$ cat src/rtl/pulse_emulator.sv
// Emulated detector pulse source: exponential decay v -= v>>DECAY_SHIFT on a
// fixed-point accumulator, with saturating pile-up and a baseline offset.
module pulse_emulator #(
  parameter int SIZE_ADC_DATA = 12,
  parameter int DECAY_SHIFT   = 4,
  parameter int FRAC          = 4,
  parameter int BASELINE      = 0
) (
  input  logic                     clk,
  input  logic                     reset,
  input  logic                     start_valid,
  input  logic [SIZE_ADC_DATA-1:0] start_amp,
  output logic                     start_ready,
  output logic [SIZE_ADC_DATA-1:0] output_data,
  output logic                     busy,
  output logic                     pileup,
  output logic [15:0]              pulse_count
);

  localparam int W = SIZE_ADC_DATA + FRAC;
  localparam logic [W:0] V_MAX = {1'b0, {SIZE_ADC_DATA{1'b1}}, {FRAC{1'b0}}};
  localparam logic [31:0] OUT_MAX = 32'((1 << SIZE_ADC_DATA) - 1);
  localparam logic [SIZE_ADC_DATA-1:0] IDLE_OUT =
    (32'(BASELINE) > OUT_MAX) ? OUT_MAX[SIZE_ADC_DATA-1:0] : SIZE_ADC_DATA'(BASELINE);

  typedef enum logic {IDLE, DECAY} state_t;

  state_t                   state_q, state_d;
  logic [W-1:0]             v_q, v_d;
  logic [SIZE_ADC_DATA-1:0] out_q, out_d;
  logic                     pileup_q, pileup_d;
  logic [15:0]              count_q, count_d;

  logic         accept;
  logic [W-1:0] decayed;
  logic [W:0]   loaded;
  logic [31:0]  level;

  assign start_ready = reset;
  assign accept      = start_valid & start_ready;

  always_comb begin
    v_d      = v_q;
    pileup_d = 1'b0;
    count_d  = count_q;
    decayed  = v_q - (v_q >> DECAY_SHIFT);
    loaded   = {1'b0, decayed} + {1'b0, start_amp, {FRAC{1'b0}}};

    if (state_q == IDLE) begin
      v_d = accept ? {start_amp, {FRAC{1'b0}}} : '0;
    end else if (accept) begin
      v_d      = (loaded > V_MAX) ? V_MAX[W-1:0] : loaded[W-1:0];
      pileup_d = 1'b1;
    end else if (decayed[W-1:FRAC] == '0) begin
      // a pure-fraction residue would never reach zero on its own
      v_d = '0;
    end else begin
      v_d = decayed;
    end

    if (accept) begin
      count_d = count_q + 16'd1;
    end

    state_d = (v_d != '0) ? DECAY : IDLE;
    level   = 32'(BASELINE) + 32'(v_d[W-1:FRAC]);
    out_d   = (level > OUT_MAX) ? OUT_MAX[SIZE_ADC_DATA-1:0] : level[SIZE_ADC_DATA-1:0];
  end

  always_ff @(posedge clk) begin
    if (!reset) begin
      state_q  <= IDLE;
      v_q      <= '0;
      out_q    <= IDLE_OUT;
      pileup_q <= 1'b0;
      count_q  <= '0;
    end else begin
      state_q  <= state_d;
      v_q      <= v_d;
      out_q    <= out_d;
      pileup_q <= pileup_d;
      count_q  <= count_d;
    end
  end

  assign output_data = out_q;
  assign busy        = (state_q == DECAY);
  assign pileup      = pileup_q;
  assign pulse_count = count_q;

endmodule

$ cat config.mk
export PLATFORM = ihp-sg13g2
export DESIGN_NAME = pulse_emulator
export DESIGN_NICKNAME = d
export VERILOG_FILES = /design/src/rtl/pulse_emulator.sv
export SDC_FILE = /design/constraint.sdc
export NUM_CORES = 1
export LEC_CHECK = 0
export BUFFER_PORTS_ARGS = -buffer_cell sg13g2_buf_2
export CORE_ASPECT_RATIO = 0.6
export CORE_MARGIN = 20
export CORE_UTILIZATION = 30
export DETAILED_ROUTE_END_ITERATION = 6
export GPL_ROUTABILITY_DRIVEN = 1
export HOLD_SLACK_MARGIN = 0.12
export PLACE_DENSITY = 0.52
export SLEW_MARGIN = 0
export SYNTH_ARGS = -nofsm -noshare
export SYNTH_HDL_FRONTEND = slang
export SYNTH_SLANG_ARGS = --single-unit
$ cat constraint.sdc
create_clock -name clk -period 4.1 [get_ports clk]
set_clock_uncertainty 0.15 [all_clocks]
set_input_delay 0.41 -clock clk [delete_from_list [all_inputs] [get_ports clk]]
set_output_delay 0.41 -clock clk [all_outputs]
set_load 0.005 [all_outputs]
$ cat ihp-sg13g2_excerpts/config.mk
# Some lines of ihp-sg13g2/config.mk
# The design's config.mk overrides what is set with ?=.
export DONT_USE_CELLS += \
sg13g2_lgcp_1 \
sg13g2_sighold \
sg13g2_slgcp_1 \
sg13g2_dfrbp_2
export IO_PLACER_V ?= Metal2
export IO_PLACER_H ?= Metal3
export MIN_ROUTING_LAYER    ?= Metal2
export MAX_ROUTING_LAYER    ?= Metal5
$ cat ihp-sg13g2_excerpts/tech.lef
# Some lines of ihp-sg13g2/lef/sg13g2_tech.lef
LAYER Metal1
  TYPE ROUTING ;
  DIRECTION HORIZONTAL ;
  PITCH 0.42 ;
  WIDTH 0.16 ;
END Metal1
LAYER Metal2
  TYPE ROUTING ;
  DIRECTION VERTICAL ;
  PITCH 0.48 ;
  WIDTH 0.20 ;
END Metal2
LAYER Metal3
  TYPE ROUTING ;
  DIRECTION HORIZONTAL ;
  PITCH 0.42 ;
  WIDTH 0.20 ;
END Metal3
LAYER Metal4
  TYPE ROUTING ;
  DIRECTION VERTICAL ;
  PITCH 0.48 ;
  WIDTH 0.20 ;
END Metal4
LAYER Metal5
  TYPE ROUTING ;
  DIRECTION HORIZONTAL ;
  PITCH 0.42 ;
  WIDTH 0.20 ;
END Metal5
# Some lines of ihp-sg13g2/lef/sg13g2_stdcell.lef
SITE CoreSite
  CLASS CORE ;
  SIZE 0.48 BY 3.78 ;
END CoreSite
$ cat ihp-sg13g2_excerpts/setRC.tcl
# Some lines of ihp-sg13g2/setRC.tcl
# kohm/um and pF/um, for estimates until the routed wires are extracted.
set_layer_rc -layer Metal2 -resistance 2.53519E-03 -capacitance 1.69121E-04
set_layer_rc -layer Metal3 -resistance 1.54329E-03 -capacitance 1.82832E-04
set_layer_rc -layer Metal4 -resistance 6.31424E-04 -capacitance 1.66454E-04
set_layer_rc -layer Metal5 -resistance 6.84051E-04 -capacitance 8.57431E-05
set_wire_rc -signal -resistance 2.07259E-03 -capacitance 1.73072E-04
set_wire_rc -clock -resistance 2.48603E-03 -capacitance 1.44812E-04
$ cat ihp-sg13g2_excerpts/cells.lib
/* Excerpt of the cell library that the flow read, with its values unchanged. Cells: for some kinds
   of gate, the type with the most total area after synthesis of the first run. Some cells of the
   worst setup path after synthesis of the first run are included. Some of that path's arcs have
   their delay table, with only the index points near the path's slews and loads. Further tables are
   examples, with their first few index points only. Everything else is left out. */
/* ihp-sg13g2/lib/sg13g2_stdcell_typ_1p20V_25C.lib */
library (sg13g2_stdcell_typ_1p20V_25C) {
  delay_model : table_lookup;
  capacitive_load_unit (1,pf);
  leakage_power_unit : "1pW";
  time_unit : "1ns";
  voltage_unit : "1V";
  nom_temperature : 25;
  nom_voltage : 1.2;
  operating_conditions (sg13g2_stdcell_typ_1p20V_25C) {
    process : 1;
    temperature : 25;
    voltage : 1.2;
  }
  lu_table_template (TIMING_DELAY_7x7ds1) {
    variable_1 : input_net_transition;
    variable_2 : total_output_net_capacitance;
  }
  power_lut_template (passive_POWER_7x1ds1) {
    variable_1 : input_transition_time;
  }
  cell (sg13g2_a21oi_2) {
    area : 14.5152;
    pin (Y) {
      direction : "output";
      function : "!((A1*A2)+B1)";
      timing () {
        related_pin : "A2";
        timing_sense : negative_unate;
        timing_type : combinational;
        cell_fall (TIMING_DELAY_7x7ds1) {
          index_1 ("0.174, 0.3294");
          index_2 ("0.001, 0.0468");
          values ( \
            "0.0866366, 0.20758", \
            "0.11129, 0.26087" \
          );
        }
      }
    }
    pin (A1) {
      direction : "input";
      capacitance : 0.00581304;
    }
    pin (A2) {
      direction : "input";
      capacitance : 0.00608028;
    }
    pin (B1) {
      direction : "input";
      capacitance : 0.00564011;
    }
  }
  cell (sg13g2_a221oi_1) {
    area : 14.5152;
    cell_leakage_power : 157.856;
    pin (Y) {
      direction : "output";
      function : "!((A1*A2)+(B1*B2)+C1)";
    }
    pin (A1) {
      direction : "input";
      capacitance : 0.00296655;
    }
    pin (A2) {
      direction : "input";
      capacitance : 0.00300247;
    }
    pin (B1) {
      direction : "input";
      capacitance : 0.00292453;
    }
    pin (B2) {
      direction : "input";
      capacitance : 0.00302059;
    }
    pin (C1) {
      direction : "input";
      capacitance : 0.0028559;
    }
  }
  cell (sg13g2_and2_1) {
    area : 9.072;
    pin (X) {
      direction : "output";
      function : "(A*B)";
      timing () {
        related_pin : "B";
        timing_sense : positive_unate;
        timing_type : combinational;
        cell_fall (TIMING_DELAY_7x7ds1) {
          index_1 ("0.0186, 0.0966");
          index_2 ("0.001, 0.0234, 0.039");
          values ( \
            "0.0614448, 0.117965, 0.153018", \
            "0.0973659, 0.155017, 0.190214" \
          );
        }
      }
    }
    pin (A) {
      direction : "input";
      capacitance : 0.00254256;
    }
    pin (B) {
      direction : "input";
      capacitance : 0.00253612;
    }
  }
  cell (sg13g2_buf_4) {
    area : 14.5152;
    pin (X) {
      direction : "output";
      function : "A";
      timing () {
        related_pin : "A";
        timing_sense : positive_unate;
        timing_type : combinational;
        cell_fall (TIMING_DELAY_7x7ds1) {
          index_1 ("0.0186, 0.0966");
          index_2 ("0.001, 0.0936, 0.156");
          values ( \
            "0.0624446, 0.126646, 0.162059", \
            "0.0998451, 0.165055, 0.200625" \
          );
        }
      }
    }
    pin (A) {
      direction : "input";
      capacitance : 0.00370215;
    }
  }
  cell (sg13g2_dfrbpq_1) {
    area : 48.9888;
    cell_leakage_power : 510.516;
    pin (Q) {
      direction : "output";
      function : "IQ";
      timing () {
        related_pin : "CLK";
        timing_sense : non_unate;
        timing_type : rising_edge;
        cell_rise (TIMING_DELAY_7x7ds1) {
          index_1 ("0.0186, 0.0966");
          index_2 ("0.001, 0.0234, 0.039");
          values ( \
            "0.156312, 0.221556, 0.264872", \
            "0.193883, 0.259702, 0.303134" \
          );
        }
      }
    }
    pin (CLK) {
      direction : "input";
      capacitance : 0.00276968;
      internal_power () {
        rise_power (passive_POWER_7x1ds1) {
          index_1 ("0.0186, 0.0966, 0.174");
          values ( \
            "0.0110468, 0.0106605, 0.0106869" \
          );
        }
      }
    }
    pin (D) {
      direction : "input";
      capacitance : 0.00141962;
    }
    pin (RESET_B) {
      direction : "input";
      capacitance : 0.00508666;
    }
    ff (IQ,IQN) {
      clear : "RESET_B'";
      clocked_on : "CLK";
      next_state : "D";
    }
  }
  cell (sg13g2_nand2_1) {
    area : 7.2576;
    cell_leakage_power : 81.2456;
    pin (Y) {
      direction : "output";
      function : "!(A*B)";
    }
    pin (A) {
      direction : "input";
      capacitance : 0.00288593;
    }
    pin (B) {
      direction : "input";
      capacitance : 0.00297812;
    }
  }
  cell (sg13g2_nor2_1) {
    area : 7.2576;
    cell_leakage_power : 82.9235;
    pin (Y) {
      direction : "output";
      function : "!(A+B)";
    }
    pin (A) {
      direction : "input";
      capacitance : 0.00304068;
    }
    pin (B) {
      direction : "input";
      capacitance : 0.00291906;
    }
  }
  cell (sg13g2_nor4_1) {
    area : 10.8864;
    pin (Y) {
      direction : "output";
      function : "!(A+B+C+D)";
      timing () {
        related_pin : "C";
        timing_sense : negative_unate;
        timing_type : combinational;
        cell_fall (TIMING_DELAY_7x7ds1) {
          index_1 ("0.0186, 0.0966");
          index_2 ("0.001, 0.0234");
          values ( \
            "0.0292068, 0.0805655", \
            "0.0591846, 0.127837" \
          );
        }
      }
    }
    pin (A) {
      direction : "input";
      capacitance : 0.00298675;
    }
    pin (B) {
      direction : "input";
      capacitance : 0.003003;
    }
    pin (C) {
      direction : "input";
      capacitance : 0.00297233;
    }
    pin (D) {
      direction : "input";
      capacitance : 0.00283259;
    }
  }
  cell (sg13g2_o21ai_1) {
    area : 9.072;
    cell_leakage_power : 126.64;
    pin (Y) {
      direction : "output";
      function : "!((A1+A2)*B1)";
    }
    pin (A1) {
      direction : "input";
      capacitance : 0.00337155;
    }
    pin (A2) {
      direction : "input";
      capacitance : 0.0033406;
    }
    pin (B1) {
      direction : "input";
      capacitance : 0.00320963;
    }
  }
  cell (sg13g2_or3_1) {
    area : 12.7008;
    pin (X) {
      direction : "output";
      function : "(A+B+C)";
      timing () {
        related_pin : "A";
        timing_sense : positive_unate;
        timing_type : combinational;
        cell_fall (TIMING_DELAY_7x7ds1) {
          index_1 ("0.0186, 0.0966");
          index_2 ("0.001, 0.0234");
          values ( \
            "0.132965, 0.207909", \
            "0.159973, 0.235072" \
          );
        }
      }
    }
    pin (A) {
      direction : "input";
      capacitance : 0.00259423;
    }
    pin (B) {
      direction : "input";
      capacitance : 0.00252763;
    }
    pin (C) {
      direction : "input";
      capacitance : 0.00240308;
    }
  }
}
# Cells and area after synthesis of the first run, for the excerpt's cell types
# synth_cell_usage
lib_cell	n	total_area_um2
dfrbpq_1	34	1665.6
o21ai_1	59	535.2
a221oi_1	34	493.5
nand2_1	67	486.3
nor2_1	66	479.0
or3_1	8	101.6
and2_1	11	99.8
nor4_1	8	87.1
buf_4	5	72.6
a21oi_2	1	14.5
types not in the excerpt (25)	347	3528.6
total	640	7563.8

# Slew, load and delay along the worst setup path after synthesis of the first run
# OpenSTA, ideal clock, no wires.
# synth_path_start
kind	reg2reg
launch_clock_arrival_ns	0.0000
# synth_arcs
lib_cell	pins	edge_in_out	input_transition_ns	fanout	load_pF	cell_delay_ns
dfrbpq_1	CLK -> Q	rise -> rise	0.0000	2	0.0050	0.1588
buf_2	A -> X	rise -> rise	0.0323	9	0.0310	0.1088
inv_1	A -> Y	rise -> fall	0.0736	8	0.0233	0.1042
a221oi_1	A2 -> Y	fall -> rise	0.0847	1	0.0035	0.1663
o21ai_1	A1 -> Y	rise -> fall	0.1139	2	0.0055	0.0982
a221oi_1	B1 -> Y	fall -> rise	0.0612	1	0.0027	0.1250
buf_2	A -> X	rise -> rise	0.1053	5	0.0196	0.1252
xor2_1	A -> X	rise -> rise	0.0538	1	0.0027	0.0984
buf_2	A -> X	rise -> rise	0.0527	10	0.0305	0.1179
nor3_1	A -> Y	rise -> fall	0.0730	2	0.0062	0.0639
o21ai_1	A1 -> Y	fall -> rise	0.0707	2	0.0056	0.1189
and4_1	B -> X	rise -> rise	0.0953	1	0.0023	0.1614
buf_1	A -> X	rise -> rise	0.0368	5	0.0145	0.0972
nor4_1	C -> Y	rise -> fall	0.0688	2	0.0084	0.0692
or3_1	A -> X	fall -> fall	0.0545	1	0.0030	0.1521
a221oi_1	A1 -> Y	fall -> rise	0.0347	4	0.0167	0.2536
a21oi_2	A2 -> Y	rise -> fall	0.2746	4	0.0134	0.1405
nand2_1	B -> Y	fall -> rise	0.0880	1	0.0031	0.0569
nand4_1	B -> Y	rise -> fall	0.0402	1	0.0036	0.0988
buf_4	A -> X	fall -> fall	0.0834	5	0.0136	0.1024
and2_1	B -> X	fall -> fall	0.0277	2	0.0061	0.0784
a221oi_1	A1 -> Y	fall -> rise	0.0308	2	0.0060	0.1559
a21oi_1	A1 -> Y	rise -> fall	0.1471	1	0.0014	0.0828
# synth_capture
t_arrival_ns	2.7348
required_ns	3.8206
slack_ns	1.0858

==> results.json, run 1 <==
{
  "numCtsBuffers": 9,
  "setup_viol": 0,
  "finalHoldViolCount": 0,
  "drt-initial-drc-count": 325,
  "setup_tns_ps": 0,
  "fmax_mhz": 260.2,
  "timing.slew.headroom_pct": 83.42,
  "ys_ff_latch": 34,
  "synth_comb_area_leader": "simple AND/OR/NAND/NOR gates",
  "rsz0062_at_grt": "no",
  "viasPerCell": 6.640,
  "muxShareOfSynthArea_pct": 3.118,
  "crit_path_end_kind": "flop",
  "antenna_found_initial": 0,
  "min_path_type": "flop to flop",
  "floorplan.initialDensity_pct": 31.57,
  "drive_gt1_share_pct": 9.267,
  "path_clk_slew_ps": 30,
  "io-pin-count": 46,
  "syn_to_final_growth_pct": 10.17,
  "htree_num_levels": 3,
  "post-route-period-util_pct": 93.72,
  "io_buffers": 45,
  "routabilityCongestion": 0.5234,
  "fillers": 1635,
  "antenna_cells": 0,
  "cp.arrival_ps": 3730,
  "yosysUniqueCellTypes": 35,
  "path_max_fanout": 8,
  "worstSkewPairLatency_ps": 170,
  "yosys.area_share.simple_pct": 35.91,
  "clk_path_buf_depth": 2,
  "cts_root_buf": "buf_8",
  "cts_tree": "done",
  "syn_inst": 640,
  "cp.required_ps": 3990,
  "synth_compound_gate_area_share_pct": 21.80,
  "fp-row-count": 31,
  "worst_pin_slew_ps": 415.7,
  "taps": 0,
  "die_area_sq_um": 39930,
  "core_sq_um": 23960,
  "ys_seq_area_share_pct": 22.02,
  "grt_pass1_vias": 4752,
  "outcome": "finished, final reports clean",
  "routed_wl_microns": 20940,
  "max_cap_violations": 0,
  "drc_errors": 0,
  "min_period_ps": 3843,
  "hold_buffers": 0,
  "critPathKind": "flop to flop",
  "avgSynthCellArea_sq_um": 11.82,
  "cts_sinks": 34,
  "yosys_warnings": 1,
  "syn_area_sq_um": 7564,
  "die_x_microns": 245.0,
  "final_nets": 734,
  "drv_fanout": 0,
  "die_y_microns": 163,
  "slew_viol_final": 0,
  "grtUsageTotal_pct": 6.933,
  "grt_max_degree": 9,
  "grt_first_pass_wirelength_microns": 31850,
  "wl_per_cell_microns": 28.97,
  "vias": 4801,
  "worst_setup_path_start_kind": "flop",
  "overflow": 0,
  "place_hpwl_microns": 17390,
  "synth-xor-area-share_pct": 7.292,
  "antenna_left": 0,
  "dr.pass1.iters": 6
}
==> cells by family after synthesis <==
| kind of cell | after synthesis |
|---|---|
| buffers and inverters | 99 |
| other | 1 |
| and+or+nand+nor | 301 |
| AOI/OAI and AO/OA | 154 |
| DFF | 34 |
| muxes | 13 |
| xor gates and xnor gates | 38 |
==> critical path: stages (launching register included) <==
cell and delay [ps]:
dfrbpq_1 290, inv_1 170, buf_1 150, a221oi_1 160
o21ai_1 120, a221oi_1 180, buf_1 160, xor2_1 130
buf_2 110, buf_1 160, a22oi_1 140, a22oi_1 210
nor4_1 140, nor3_2 220, a221oi_1 140, or4_1 270
o21ai_1 60, nand4_1 220, and2_1 170, a221oi_1 230
a21oi_1 120
==> flip-flops by register name, indices dropped and copies added, names as in the netlist <==
| register | flops |
|---|---|
| pulse_count | 16 |
| pileup | 1 |
| busy | 1 |
| v_q | 16 |
==> layout make-up <==
| class | count | area [sq um] | area share [%] |
|---|---|---|---|
| inverters | 32 | 174.2 | 2.090 |
| repair buffers | 102 | 849.1 | 10.19 |
| flip-flops and latches | 34 | 1666 | 19.99 |
| clock buffers | 9 | 212.3 | 2.547 |
| clock inverters | 6 | 32.66 | 0.3919 |
| tie cells | 34 | 246.8 | 2.961 |
| multi-input cells | 506 | 5153 | 61.83 |
==> synth_stat cells, drive strengths merged <==
library cell | count | area [sq um]
a21o | 11 | 139.7
a21oi | 38 | 350.2
a221oi | 34 | 493.5
a22oi | 12 | 130.2
and2 | 11 | 99.79
and3 | 5 | 63.50
and4 | 6 | 87.09
buf | 67 | 564.3
dfrbpq | 34 | 1666
inv | 32 | 174.2
mux2 | 13 | 235.9
nand2 | 68 | 497.1
nand2b | 21 | 196.0
nand3 | 36 | 326.6
nand3b | 6 | 76.20
nand4 | 14 | 152.4
nor2 | 66 | 479.0
nor2b | 10 | 94.35
nor3 | 27 | 281.2
nor4 | 8 | 87.09
o21ai | 59 | 535.2
or2 | 8 | 72.58
or3 | 8 | 101.6
or4 | 7 | 101.6
tiehi | 1 | 7.258
xnor2 | 27 | 391.9
xor2 | 11 | 159.7
==> metrics by stage <==
step	area [sq um]	instances	hold WS (ps)	setup slack (ps)	utilization, %
after detailed placement	8011	701	181.3	210.2	33.43
after floorplan	7804	673	167.0	1086	-
after global routing	8334	723	213.9	24.40	34.78
after CTS	8256	716	195.3	206.7	34.45
after global placement	8011	701	173.4	302.7	33.43
final	8334	723	193.2	257.3	34.78
==> placed cells by master (no fill, tap or decap), drive strengths merged <==
cell and instances:
xnor2 27, a22oi 12, and2 11, nand3 36
a221oi 34, nand2b 21, and4 6, nor2b 10
nor4 8, nand3b 6, and3 5, buf 111
tiehi 34, nor3 27, or4 7, mux2 13
a21oi 38, xor2 11, inv 38, o21ai 59
nand4 14, a21o 11, nand2 68, nor2 66
or3 8, or2 8, dfrbpq 34
==> what timing repair did <==
action / 4_1_cts / 5_1_grt
setup endpoints to repair: 0 / 11
setup buffers: 0 / 7
resized for setup: 0 / 0
==> final timing paths <==
kind	start	endpoint	slack [ps]	cells after the start
setup / recovery	v_q[9]	busy	260	20
hold reg to reg	pulse_count[14]	pulse_count[14]	190	2
setup reg to reg	v_q[9]	busy	260	20
hold / removal	pulse_count[14]	pulse_count[14]	190	2
==> per-layer routing <==
metal	global-route usage (%)	up-vias	wire length, microns
Metal3	14.10	180	11730
Metal1	-	2398	-
Metal5	0	-	99
Metal4	0.03368	9	710
Metal2	13.39	2214	8402
Power of run 1 is left out: the tool's default activity adds up to more than one toggle a clock period on the data nets, which glitch-free logic cannot reach.
==> run 2: changes to the inputs <==
--- a/config.mk
+++ b/config.mk
@@ -7,7 +7,6 @@
 export LEC_CHECK = 0
 export BUFFER_PORTS_ARGS = -buffer_cell sg13g2_buf_2
 export CORE_ASPECT_RATIO = 0.6
-export CORE_MARGIN = 20
 export CORE_UTILIZATION = 30
 export DETAILED_ROUTE_END_ITERATION = 6
 export GPL_ROUTABILITY_DRIVEN = 1
==> run 2 against run 1 <==
Compared with the run above: utilization fell by 0.71 points; routed wire length fell by 0.19%; sequential share of layout area fell by 0.22 points; count of clock-buffer cells in the layout did not move; maximum frequency fell by 0.73%; register-to-register slack got worse by 30 ps.
==> results.json, run 2 (same netlist as run 1, synthesis figures left out) <==
{
  "drv_fanout": 0,
  "htree_num_levels": 3,
  "die_area_sq_um": 37920,
  "r2r_end": "v_q[4]",
  "final_cell_mix": "67 x nand2_1, 66 x nor2_1, 64 x buf_1",
  "cts_sinks": 34,
  "antenna_found_initial": 0,
  "fmax_mhz": 258.3,
  "path_max_fanout": 8,
  "place_inst": 699,
  "finalNonFillerCells": 735,
  "finalHoldViolCount": 0,
  "drc_errors": 0,
  "routed_wl_microns": 20900,
  "cp.arrival_ps": 3770,
  "die_x_microns": 240.0,
  "hold_depth": 2,
  "post-route-period-util_pct": 94.42,
  "cts_root_buf": "buf_8",
  "postLayoutSetupSlackWorst_ps": 228.9,
  "grtUsageTotal_pct": 7.356,
  "cts_tree": "done",
  "grt_pass1_vias": 4725,
  "reg2reg_from": "v_q[4]",
  "io_buffers": 45,
  "ff2ff_path_depth": 20,
  "path_clk_slew_ps": 30,
  "hold_buffers": 0,
  "worstSkewPairLatency_ps": 180,
  "max_cap_violations": 0,
  "place_hpwl_microns": 16810,
  "multi_input_area_sq_um": 5166,
  "setup_viol": 0,
  "numCtsBuffers": 9,
  "outcome": "finished, final reports clean",
  "dr_wl_metal4_microns": 704,
  "min_path_type": "flop to flop",
  "antenna_cells": 0,
  "grt_max_degree": 9,
  "antenna_left": 0,
  "worst_pin_slew_ps": 428.7,
  "wl_metal2_microns": 8481,
  "final_nets": 746,
  "worst_setup_path_start_kind": "flop",
  "cp.required_ps": 4000,
  "slew_viol_final": 0,
  "critPathKind": "flop to flop",
  "fillers": 1697,
  "dr.pass1.iters": 5,
  "routabilityCongestion": 0.5260,
  "final_common_cell": "nand2_1",
  "wl_metal3_microns": 11620,
  "hold_start": "pulse_count[15]",
  "taps": 0,
  "timing.slew.headroom_pct": 82.90,
  "fp-row-count": 32,
  "r2r_slack_ps": 230,
  "crit_path_end_kind": "flop",
  "min_period_ps": 3871,
  "core_sq_um": 24730,
  "post-place-ws_ps": 173.7,
  "die_y_microns": 158,
  "seq_area_sq_um": 1666,
  "clk_path_buf_depth": 2,
  "grt_first_pass_wirelength_microns": 31800,
  "drt-initial-drc-count": 300,
  "io-pin-count": 46,
  "vias": 4834,
  "syn_to_final_growth_pct": 11.39,
  "worstHoldEndpoint": "pulse_count[15]",
  "drive_gt1_share_pct": 9.660,
  "viasPerCell": 6.577,
  "wl_per_cell_microns": 28.44,
  "floorplan.initialDensity_pct": 30.58,
  "overflow": 0
}
## run 2: final cells by class
cell class / instances / area share [%]
timing repair buffer: 114 / 11.02
tie: 34 / 2.929
clock inverter: 6 / 0.3876
clock buffer: 9 / 2.519
multi-input combinational: 506 / 61.30
sequential: 34 / 19.77
inverter: 32 / 2.067
## run 2: metrics by stage
step | utilization [%] | hold WS [ps] | cell area, sq um | setup TNS (ps)
6_report | 34.07 | 187.8 | 8426 | 0
5_1_grt | 34.07 | 221.7 | 8426 | -328.0
4_1_cts | 33.32 | 192.7 | 8241 | 0
3_5_place_dp | 32.33 | 178.8 | 7996 | 0
3_3_place_gp | 32.33 | 175.3 | 7996 | 0
2_1_floorplan | - | 167.0 | 7804 | 0
## run 2: worst max-delay path by stage
stage                     startpoint  endpoint  slack [ps]  cells past startpoint
after global placement        v_q[8]    v_q[2]         280                     20
after CTS                     v_q[4]    v_q[2]         150                     19
after detailed placement      v_q[4]    v_q[0]         170                     19
final                         v_q[4]    v_q[4]         230                     20
after floorplan              v_q[10]      busy        1090                     22
after global routing          v_q[4]    v_q[2]         -90                     21
## run 2: critical path, cell delays in order, from the launching register on
cell and delay [ps]:
dfrbpq_1 290, nor2b_2 220, o21ai_1 150, a221oi_1 320, buf_1 150, or4_1 90, nand4_1 120, buf_4 120
nor3_2 110, o21ai_1 130, a22oi_1 220, nor3_2 100, o21ai_1 230, buf_1 170, a21oi_1 80, or4_1 180
o21ai_1 70, nand4_1 280, and2_1 170, a221oi_1 260, nor2_1 110
## run 2: timing repair
item / 4_1_cts / 5_1_grt
gates resized for setup: 0 / 4
endpoints found under the setup margin: 0 / 13
setup buffers: 0 / 21
## run 2: routing by layer
| metal | up-vias | part of all wire, % | global-route usage [%] |
|---|---|---|---|
| Metal1 | 2417 | - | - |
| Metal2 | 2237 | 41 | 14.67 |
| Metal3 | 170 | 56 | 14.61 |
| Metal4 | 10 | 3.4 | 0.01210 |
| Metal5 | - | 0.48 | 0 |
Power of run 2 is left out for the same reason.
==> run 3: changes to the inputs <==
--- a/config.mk
+++ b/config.mk
@@ -7,11 +7,11 @@
 export LEC_CHECK = 0
 export BUFFER_PORTS_ARGS = -buffer_cell sg13g2_buf_2
 export CORE_ASPECT_RATIO = 0.6
-export CORE_UTILIZATION = 30
+export CORE_UTILIZATION = 40
 export DETAILED_ROUTE_END_ITERATION = 6
 export GPL_ROUTABILITY_DRIVEN = 1
 export HOLD_SLACK_MARGIN = 0.12
-export PLACE_DENSITY = 0.52
+export PLACE_DENSITY = 0.64
 export SLEW_MARGIN = 0
 export SYNTH_ARGS = -nofsm -noshare
 export SYNTH_HDL_FRONTEND = slang
==> constraint.sdc (replaced) <==
create_clock -name clk -period 4.1 [get_ports clk]
set_clock_uncertainty 0.15 [all_clocks]
set_input_delay 0.205 -clock clk [delete_from_list [all_inputs] [get_ports clk]]
set_output_delay 0.205 -clock clk [all_outputs]
set_load 0.005 [all_outputs]
==> run 3 against run 2 <==
Compared with the run above: global-route usage up 1.5 points; register-to-register slack improved by 20 ps; sequential share of layout area rose by 0.30 points; worst hold slack lost 41 ps; flip-flop and latch count stayed put; non-clock buffer count decreased by 16; cell area down 1.5%; critical path depth stayed put; routed wire length is 6.3% lower; final cell count shrank 2.2%; die area is 21% lower; first-iteration DRC count up 35%.
==> results.json, run 3 (same netlist as run 1, synthesis figures left out) <==
{
  "outcome": "finished, final reports clean",
  "slew_viol_final": 0,
  "crit_path_start": "v_q[9]",
  "grt_first_pass_wirelength_microns": 30660,
  "post-route-period-util_pct": 93.96,
  "cts_tree": "done",
  "routed_wl_microns": 19590,
  "drive_gt1_share_pct": 9.040,
  "core_sq_um": 18080,
  "worst_pin_slew_ps": 437.7,
  "dr_wl_metal4_microns": 711,
  "floorplan.initialDensity_pct": 41.84,
  "crit_end": "v_q[2]",
  "finalCoreUtilization_pct": 45.91,
  "die_area_sq_um": 30080,
  "wl_metal3_microns": 10750,
  "vias": 4734,
  "crit_path_end_kind": "flop",
  "path_clk_slew_ps": 30,
  "drt-initial-drc-count": 405,
  "fp-row-count": 27,
  "worstSkewPairLatency_ps": 170,
  "setup_tns_ps": 0,
  "antenna_cells": 0,
  "path_max_fanout": 8,
  "grt_pass1_vias": 4684,
  "r2r_slack_ps": 250,
  "final_cell_mix": "67 x nand2_1, 66 x nor2_1, 59 x o21ai_1",
  "min_path_type": "input pin to flop",
  "max_cap_violations": 0,
  "htree_num_levels": 3,
  "routabilityCongestion": 0.5203,
  "rsz0062_at_grt": "no",
  "r2r_end": "v_q[2]",
  "reg2reg_from": "v_q[9]",
  "min_period_ps": 3852,
  "grt_max_degree": 9,
  "finalHoldViolCount": 0,
  "clk_path_buf_depth": 2,
  "syn_to_final_growth_pct": 9.715,
  "die_x_microns": 212.5,
  "critPathKind": "flop to flop",
  "io_buffers": 45,
  "cts_resized": 0,
  "wl_metal2_microns": 8122,
  "dr.pass1.iters": 4,
  "die_y_microns": 141.5,
  "drv_fanout": 0,
  "viasPerCell": 6.584,
  "cp.arrival_ps": 3750,
  "final_common_cell": "nand2_1",
  "overflow": 0,
  "antenna_found_initial": 0,
  "antenna_left": 0,
  "cts_root_buf": "buf_8",
  "io-pin-count": 46,
  "grtUsageTotal_pct": 8.826,
  "timing.slew.headroom_pct": 82.54,
  "fmax_mhz": 259.6,
  "final_nets": 730,
  "worst_setup_path_start_kind": "flop",
  "wl_per_cell_microns": 27.24,
  "place_hpwl_microns": 16320,
  "taps": 0,
  "cts_sinks": 34,
  "drc_errors": 0,
  "numCtsBuffers": 9,
  "cp.required_ps": 4000,
  "ff2ff_path_depth": 20,
  "setup_viol": 0
}
[run 3: final cells by class]
type,instances,area [sq um]
sequential,34,1666
fill,1136,9778
inverter,32,174.2
multi-input combinational,506,5153
tie,34,246.8
clock buffer,9,212.3
timing repair buffer,98,814.7
clock inverter,6,32.66
[run 3: worst max-delay path: stages (launching register included)]
cell,delay (ps)
dfrbpq_1,280
inv_1,150
buf_1,140
a221oi_1,150
o21ai_1,120
a221oi_1,140
buf_1,180
xor2_1,270
buf_1,220
a22oi_1,150
a22oi_1,220
nor4_1,140
nor3_2,220
a221oi_1,140
or4_1,260
o21ai_1,60
nand4_1,250
nand3_1,120
nand4_1,150
buf_1,150
nor2_1,80
[run 3: what timing repair did]
action | 4_1_cts | 5_1_grt
setup buffers | 0 | 5
endpoints found under the setup margin | 0 | 6
hold buffers | 2 | 0
hold endpoints to repair | 3 | 0
[run 3: routing by layer]
metal | up-vias | part of all wire, % | track usage, %
Metal1 | 2397 | - | -
Metal2 | 2159 | 41 | 17.94
Metal3 | 176 | 55 | 17.18
Metal4 | 2 | 3.6 | 0.1357
Metal5 | - | 0.020 | 0
[run 3: worst min path at each step]
stage | start | end | depth (start not counted)
floorplan | pulse_count[15] | pulse_count[15] | 2
CTS | start_amp[1] | v_q[5] | 3
detailed placement | pulse_count[15] | pulse_count[15] | 2
global placement | pulse_count[15] | pulse_count[15] | 2
finish | start_amp[1] | v_q[5] | 3
global route | start_amp[1] | v_q[5] | 3
[run 3: stage by stage]
stage               instance area (sq um)  cells  setup WS, ps  hold slack, ps
finish                               8299    719         247.6           147.0
global route                         8299    719         41.05           162.1
CTS                                  8259    714         300.2           137.7
detailed placement                   7982    697         303.4           183.4
global placement                     7982    697         431.9           180.1
floorplan                            7804    673          1086           167.0
Power of run 3 is left out for the same reason.
